### src/rtl/clb_config_loader.sv
// clb_config_loader: serial bitstream deframer feeding per-CLB config writes.
// Locks on the 0xF2 preamble, then checks parity and stop bit on each of NUM_CLB frames.
module clb_config_loader #(
    parameter int CFG_W   = 37,
    parameter int NUM_CLB = 4,
    parameter int AW      = 2
) (
    input  logic             K,
    input  logic             RST,
    input  logic             CE,
    input  logic             DIN,
    output logic             cfg_we,
    output logic [AW-1:0]    cfg_addr,
    output logic [CFG_W-1:0] cfg_data,
    output logic             busy,
    output logic             done,
    output logic             err
);
    localparam int            BW         = $clog2(CFG_W);
    localparam logic [BW-1:0] LAST_BIT   = BW'(CFG_W - 1);
    localparam logic [AW-1:0] LAST_FRAME = AW'(NUM_CLB - 1);
    localparam logic [7:0]    PREAMBLE   = 8'hF2;

    typedef enum logic [2:0] {
        IDLE,
        START,
        DATA,
        PAR,
        STOP,
        DONE,
        ERR
    } state_t;

    state_t state, state_nxt;

    // Only the seven oldest preamble bits are stored; DIN supplies the eighth.
    logic [6:0]       shreg;
    logic [CFG_W-1:0] word;
    logic [BW-1:0]    bit_cnt;
    logic [AW-1:0]    frame_idx;
    logic             par_acc;
    logic             par_ok;
    logic             preamble_hit;
    logic             stop_good;
    logic             last_frame;

    assign preamble_hit = ({shreg, DIN} == PREAMBLE);
    assign stop_good    = CE && (state == STOP) && DIN && par_ok;
    assign last_frame   = (frame_idx == LAST_FRAME);

    always_ff @(posedge K or posedge RST) begin
        if (RST) begin
            state <= IDLE;
        end else begin
            state <= state_nxt;
        end
    end

    always_comb begin
        state_nxt = state;
        if (CE) begin
            case (state)
                IDLE:    if (preamble_hit) state_nxt = START;
                START:   if (!DIN) state_nxt = DATA;
                DATA:    if (bit_cnt == LAST_BIT) state_nxt = PAR;
                PAR:     state_nxt = STOP;
                STOP: begin
                    if (DIN && par_ok) begin
                        state_nxt = last_frame ? DONE : START;
                    end else begin
                        state_nxt = ERR;
                    end
                end
                default: state_nxt = state;
            endcase
        end
    end

    always_comb begin
        busy = (state == START) || (state == DATA) || (state == PAR) || (state == STOP);
        done = (state == DONE);
        err  = (state == ERR);
    end

    // The write strobe is refreshed every clock so it lasts one cycle even when CE drops.
    always_ff @(posedge K or posedge RST) begin
        if (RST) begin
            shreg     <= '0;
            word      <= '0;
            bit_cnt   <= '0;
            frame_idx <= '0;
            par_acc   <= 1'b0;
            par_ok    <= 1'b0;
            cfg_we    <= 1'b0;
            cfg_addr  <= '0;
            cfg_data  <= '0;
        end else begin
            cfg_we <= stop_good;
            if (stop_good) begin
                cfg_addr  <= frame_idx;
                cfg_data  <= word;
                frame_idx <= frame_idx + AW'(1);
            end
            if (CE) begin
                case (state)
                    IDLE:  shreg <= {shreg[5:0], DIN};
                    START: begin
                        if (!DIN) begin
                            bit_cnt <= '0;
                            par_acc <= 1'b0;
                        end
                    end
                    DATA: begin
                        word    <= {DIN, word[CFG_W-1:1]};
                        par_acc <= par_acc ^ DIN;
                        bit_cnt <= bit_cnt + BW'(1);
                    end
                    PAR:     par_ok <= (DIN == par_acc);
                    default: ;
                endcase
            end
        end
    end
endmodule

### config.mk
export PLATFORM = asap7
export DESIGN_NAME = clb_config_loader
export DESIGN_NICKNAME = d
export VERILOG_FILES = /design/src/rtl/clb_config_loader.sv
export SDC_FILE = /design/constraint.sdc
export NUM_CORES = 1
export LEC_CHECK = 0
export ABC_AREA = 1
export BUFFER_PORTS_ARGS = -buffer_cell BUFx2_ASAP7_75t_R
export CORE_ASPECT_RATIO = 0.7
export CORE_MARGIN = 1
export CORE_UTILIZATION = 64
export CORNER = BC
export CTS_BUF_LIST = BUFx2_ASAP7_75t_R
export DETAILED_ROUTE_END_ITERATION = 7
export PLACE_DENSITY = 0.94
export SETUP_SLACK_MARGIN = 40.0
export SYNTH_ARGS = -nofsm -noshare
export SYNTH_HDL_FRONTEND = slang
export SYNTH_SLANG_ARGS = --single-unit
### constraint.sdc
# times in ps, capacitances in fF
create_clock -name K -period 421 [get_ports K]
set_clock_uncertainty 20 [all_clocks]
set_input_delay 42.1 -clock K [delete_from_list [all_inputs] [get_ports K]]
set_output_delay 42.1 -clock K [all_outputs]
set_load 5 [all_outputs]
Yosys cells after proc, flatten, opt, wreduce, memory -nomap -nowiden

Index checks and enable logic that the tools add are counted.
Widths: inputs -> output; s select.

$add $sub $neg: 2
Equality and inequality tests: 13
Mux-type cells: 10
Bitwise logic cells: 1
Reductions and logical operators: 15

Operators by type and width:

| kind                | number |
|---|---|
| $mux 3              | 5 |
| $pmux 3 s5          | 1 |
| $pmux 6 s2          | 1 |
| $eq 3x3->1 const B  | 3 |
| $eq 8x8->1 const B  | 1 |
| $add 6x1->6 const B | 1 |
| $eq 3x2->1 const B  | 2 |
| $eq 6x6->1 const B  | 1 |
| $mux 6              | 1 |
| $ne 2x2->1 const B  | 3 |
| $reduce_and 2->1    | 3 |
| $reduce_and 5->1    | 1 |
| $reduce_bool 5->1   | 1 |
| $logic_and 1x1->1   | 4 |
| $eq 3x1->1 const B  | 1 |
| $logic_not 3->1     | 1 |
| $logic_or 1x1->1    | 3 |
| $reduce_and 3->1    | 1 |
| $add 2x1->2 const B | 1 |
| $eq 2x2->1 const B  | 1 |
| $pmux 1 s2          | 1 |
| $reduce_bool 2->1   | 1 |
| $eq 1x1->1          | 1 |
| $mux 1              | 1 |
| $xor 1x1->1         | 1 |

Bits in registers: 97
Bits of input ports: 4
Output and inout port bits: 43
Word-level logic and storage cells: 51

Longest topological paths before layout

Word-level depth: 4
Depth in mapped cells: 10
Gate-level depth less buffers: 7

Worst setup path before layout

OpenSTA, ideal clock, no wires.

Path kind: reg-to-output
Start point: register state[1]
End point: output busy
Arrival: 160.9 ps
Required time: 358.9 ps
Path slack: 198.0 ps
Stages on the path, launching flop included: 7
Buffers on the path: 2
Path through: DFFASRHQNx1 -> BUFx3 -> INVx4 -> NAND3x1 -> INVx1 -> BUFx2 -> OR3x1

Cells in the longest elaborated chain, start to end: 4
Elaborated cells between the ends (all ways): 7
Classes of those cells: eq/ne: 4; reduce/logical: 3

Ends and longest elaborated chain:

| what                                            | line | text |
|---|---|---|
| start, declared                                 | 34   | `state_t state, state_nxt;` |
| start signal, assigned                          | 55   | `state <= state_nxt;` |
| $eq 3x1->1 / $eq 3x2->1 (equally long branches) | 80   | `busy = (state == START) \|\| (state == DATA) \|\| (state == PAR) \|\| (state == STOP);` |
| $logic_or 1x1->1 (2 in a row)                   | 80   |  |
| $logic_or 1x1->1 *                              | 80   |  |
| end, declared                                   | 15   | `output logic busy,` |

Mark *: on every way between the ends. The rest lies on a longest branch, timed or not.

Final worst setup path

Start point: register state[2]
End point: output busy

The elaborated chain is that of the path after synthesis.

==> impl_results.html <==
<table>
<tr><th>Metric</th><th>Value</th></tr>
<tr><th colspan="2">GRT</th></tr>
<tr><td>Gr ovfl total</td><td>0</td></tr>
<tr><td>Wire length of the first global-routing pass</td><td>approximately 1800 µm</td></tr>
<tr><td>Total track usage</td><td>0.0874</td></tr>
<tr><td>Maximum number of pins on one net before global-route repair</td><td>76</td></tr>
<tr><td>Vias in the first global route</td><td>roughly 3.9k</td></tr>
<tr><th colspan="2">Timing</th></tr>
<tr><td>Slew at the pin with the worst max-slew slack</td><td>around 180 ps</td></tr>
<tr><td>Max-slew headroom at the worst pin</td><td>0.424</td></tr>
<tr><td>Final-layout setup total negative slack</td><td>0 ps</td></tr>
<tr><td>Setup violators final</td><td>0</td></tr>
<tr><td>Count of final hold-check violations</td><td>0</td></tr>
<tr><td>Portion of the clock cycle consumed by the worst path in the final layout</td><td>0.683</td></tr>
<tr><td>Final Slew Violations</td><td>0</td></tr>
<tr><td>Setup repair after global routing missed its margin</td><td>no</td></tr>
<tr><td>Maximum clock rate</td><td>around 3.5 GHz</td></tr>
<tr><td>Crit path time final</td><td>about 290 ps</td></tr>
<tr><th colspan="2">Floorplanning</th></tr>
<tr><td>Top-level I/O count</td><td>47</td></tr>
<tr><td>Die Span X</td><td>between 10 and 15 µm</td></tr>
<tr><td>Initial core utilization</td><td>0.662</td></tr>
<tr><td>Area of the core</td><td>103 µm²</td></tr>
<tr><td>Die area</td><td>about 150 µm²</td></tr>
<tr><td>Die Y</td><td>between 10 and 15 µm</td></tr>
<tr><td># rows</td><td>31</td></tr>
<tr><th colspan="2">Setup path</th></tr>
<tr><td>Critical R2R Launch</td><td>state[2]</td></tr>
<tr><td>Worst setup startpoint</td><td>state[2]</td></tr>
<tr><td>Crit-path max FO</td><td>7</td></tr>
<tr><td>Data arrival time at the worst-slack endpoint</td><td>~230 ps</td></tr>
<tr><td>Required time at the worst-slack endpoint</td><td>around 360 ps</td></tr>
<tr><td>Setup Crit Path Kind</td><td>reg2out</td></tr>
<tr><td>Depth of the most critical reg-to-reg path</td><td>5</td></tr>
<tr><td>Critical path endpoint category</td><td>output port</td></tr>
<tr><td>Startpoint types</td><td>flip-flop</td></tr>
<tr><th colspan="2">Synth</th></tr>
<tr><td>Top FF cell, synth</td><td>DFFASRHQNx1</td></tr>
<tr><td>Post-synthesis instance area</td><td>between 60 and 70 µm²</td></tr>
<tr><td>Syn_area_per_cell</td><td>0.154 µm²</td></tr>
<tr><td>Fraction of the yosys area taken by sequential cells</td><td>0.539</td></tr>
<tr><td>Count of unique library cells instantiated by Yosys</td><td>30</td></tr>
<tr><td>Register bit count reported by yosys</td><td>97</td></tr>
<tr><td>Count of synthesis-stage warnings from yosys</td><td>1</td></tr>
<tr><td>Leading post-synthesis cells by cell area</td><td>DFFASRHQNx1 54%, AO21x1 8.3%, OAI21x1 8.0%</td></tr>
<tr><td>Fraction of post-synthesis cell area in the top cell type by area</td><td>0.539</td></tr>
<tr><td>Async SR Flop Fraction</td><td>1.00</td></tr>
<tr><td>Commonest cells in the netlist</td><td>97 x DFFASRHQNx1, 65 x AO21x1, 59 x INVx1, 59 x NOR2x1, 47 x OAI21x1</td></tr>
<tr><td>Synthesized netlist cell count</td><td>approximately 440</td></tr>
<tr><td>Most frequently used cell type in the post-synthesis netlist</td><td>DFFASRHQNx1</td></tr>
<tr><td>Largest area contributor in the netlist</td><td>DFFASRHQNx1</td></tr>
<tr><th colspan="2">Routing</th></tr>
<tr><td>Antenna Nets Post-Route</td><td>0</td></tr>
<tr><td>Number of DRC violations after detailed-routing iteration 0</td><td>between 150 and 200</td></tr>
<tr><td>Average via count per standard cell</td><td>6.55</td></tr>
<tr><td>Post-detailed-route wirelength per cell</td><td>around 1.6 µm</td></tr>
<tr><td>Number of optimization iterations in the first detailed-route pass</td><td>4</td></tr>
<tr><td>Total wirelength of the detailed-routed design</td><td>~1000 µm</td></tr>
<tr><td>Vias after detailed routing</td><td>between 4k and 5k</td></tr>
<tr><td>Post-route DRC violation count</td><td>0</td></tr>
<tr><th colspan="2">Clock network</th></tr>
<tr><td>Clock buffers created by TritonCTS</td><td>9</td></tr>
<tr><td>Clock transition at the register clock pins on the worst setup and hold paths after CTS</td><td>~32 ps</td></tr>
<tr><td>CTS tree</td><td>built</td></tr>
<tr><td>Root buffer selected by CTS</td><td>BUFx2</td></tr>
<tr><td>Sinks on the clock net</td><td>97</td></tr>
<tr><td>Clock latency reported for the late side of the worst-skew pair</td><td>50 ps</td></tr>
<tr><td>Htree depth</td><td>3</td></tr>
<tr><td>Bufs on Longest Clock Path</td><td>2</td></tr>
<tr><td>CTS resizes</td><td>0</td></tr>
<tr><th colspan="2">Layout</th></tr>
<tr><td>Share of cells above drive strength 1</td><td>0.183</td></tr>
<tr><td>FF+latch area</td><td>approximately 37 µm²</td></tr>
<tr><td>Final nets</td><td>just under 600</td></tr>
<tr><td>Final core occ</td><td>0.738</td></tr>
<tr><td>Non-filler cells in the finished layout</td><td>between 600 and 700</td></tr>
<tr><td>Area growth from synthesis to final layout</td><td>11.4%</td></tr>
<tr><td>FILL cells</td><td>491</td></tr>
<tr><td>Antenna cell count</td><td>0</td></tr>
<tr><td>Area used by multi-input combinational logic</td><td>about 26 µm²</td></tr>
<tr><th colspan="2">Flow run</th></tr>
<tr><td>Maximum Capacitance Violations</td><td>0</td></tr>
<tr><th colspan="2">Place</th></tr>
<tr><td>Number of cells in the design after placement</td><td>between 600 and 700</td></tr>
<tr><td>Routability Congestion</td><td>roughly 0.54</td></tr>
<tr><td>Count of input and output buffers</td><td>between 40 and 50</td></tr>
<tr><td>Post-detailed-placement half-perimeter wirelength</td><td>743 µm</td></tr>
<tr><th colspan="2">Worst hold path</th></tr>
<tr><td>Class of the tightest hold or removal check</td><td>in2reg</td></tr>
<tr><td>Hold path depth</td><td>3</td></tr>
<tr><td>Min-Delay Startpoint</td><td>DIN</td></tr>
<tr><th colspan="2">Run status</th></tr>
<tr><td>Outcome</td><td>complete, no violations</td></tr>
<tr><th colspan="2">Power</th></tr>
<tr><td>Power Density</td><td>between 20000 and 25000 nW/µm²</td></tr>
<tr><td>Power consumption</td><td>1.53 mW</td></tr>
<tr><td>Peak ir drop on the vdd network</td><td>a little under 5000 µV</td></tr>
<tr><td>Static leakage</td><td>roughly 30 nW</td></tr>
</table>
## through the flow
stage / hold slack, ps / instance area [µm²] / worst slack (ps)
2_1_floorplan: 18.6 / 72.4 / 181
3_3_place_gp: 19.6 / 74.9 / 126
3_5_place_dp: 20.2 / 74.9 / 121
4_1_cts: 5.74 / 76.0 / 132
5_1_grt: 4.99 / 76.0 / 125
6_report: 6.47 / 76.0 / 133
## sequential cells by signal, indices dropped and copies added (netlist names)
name	cells
cfg_we	1
shreg	7
par_acc	1
state	3
word	37
cfg_addr	2
frame_idx	2
par_ok	1
bit_cnt	6
cfg_data	37
## area by class of cell
class	instances	area share
repair buffers	49	0.0481
flip-flops and latches	97	0.484
multi-input cells	257	0.336
inverters	63	0.0385
tie cells	97	0.0558
well taps	62	0.0238
clock buffers	10	0.00959
clock inverters	5	0.00518
## cell usage in the layout, fill, tap and decap left out, drive strengths merged
| cell type | n |
|---|---|
| OAI21 | 47 |
| TIEHI | 97 |
| INV | 68 |
| OAI22 | 1 |
| XOR2 | 4 |
| OR5 | 1 |
| DFFASRHQN | 97 |
| AO21 | 85 |
| AOI21 | 10 |
| AND2 | 6 |
| BUF | 59 |
| NOR2 | 60 |
| NAND3 | 3 |
| NOR3 | 3 |
| OA21 | 5 |
| AND3 | 9 |
| OR3 | 1 |
| OR4 | 1 |
| NAND2 | 21 |
## worst max-delay path, cell delays in order (launching register included)
cell,delay [ps]
DFFASRHQNx1,75
NAND3x1,43
INVx1,14
OR3x1,23
BUFx2,20
## kinds of logic (layout without fill, tap and decap cells)
group,after synthesis,after routing,synth area share
xor gates and xnor gates,4,4,0.00940
DFF,97,97,0.539
other,1,97,0.000641
buffers and inverters,87,127,0.0867
and+or+nand+nor,105,105,0.144
AOI/OAI and AO/OA,148,148,0.220
## per-layer routing
metal	wire, µm	track usage	vias up
M6	0	0	0
M7	0	0	-
M1	-	-	1577
M2	391	0.202	2323
M5	32	0.0235	0
M3	514	0.175	254
M4	107	0.0283	36
## repair_timing
item,4_1_cts,5_1_grt
setup endpoints to repair,0,0
hold buffers,1,0
endpoints found under the hold margin,1,0
setup buffers,0,0
## power breakdown
group / switching (mW) / leakage [nW] / internal (mW) / total [mW]
Sequential: 0.134 / 10.7 / 0.527 / 0.661
Clock: 0.115 / 0.712 / 0.0392 / 0.154
Combinational: 0.433 / 17.9 / 0.280 / 0.714
## final timing paths
| path | slack [ps] | endpoint |
|---|---|---|
| setup / recovery | 133 | busy |
| hold / removal | 6 | word[36] |
| setup reg to reg | 136 | word[33] |
| hold reg to reg | 18 | word[22] |
| max in group asynchronous | 277 | word[36] |
| min in group asynchronous | 11 | cfg_data[20] |
Power figures use the tool's default switching activity.
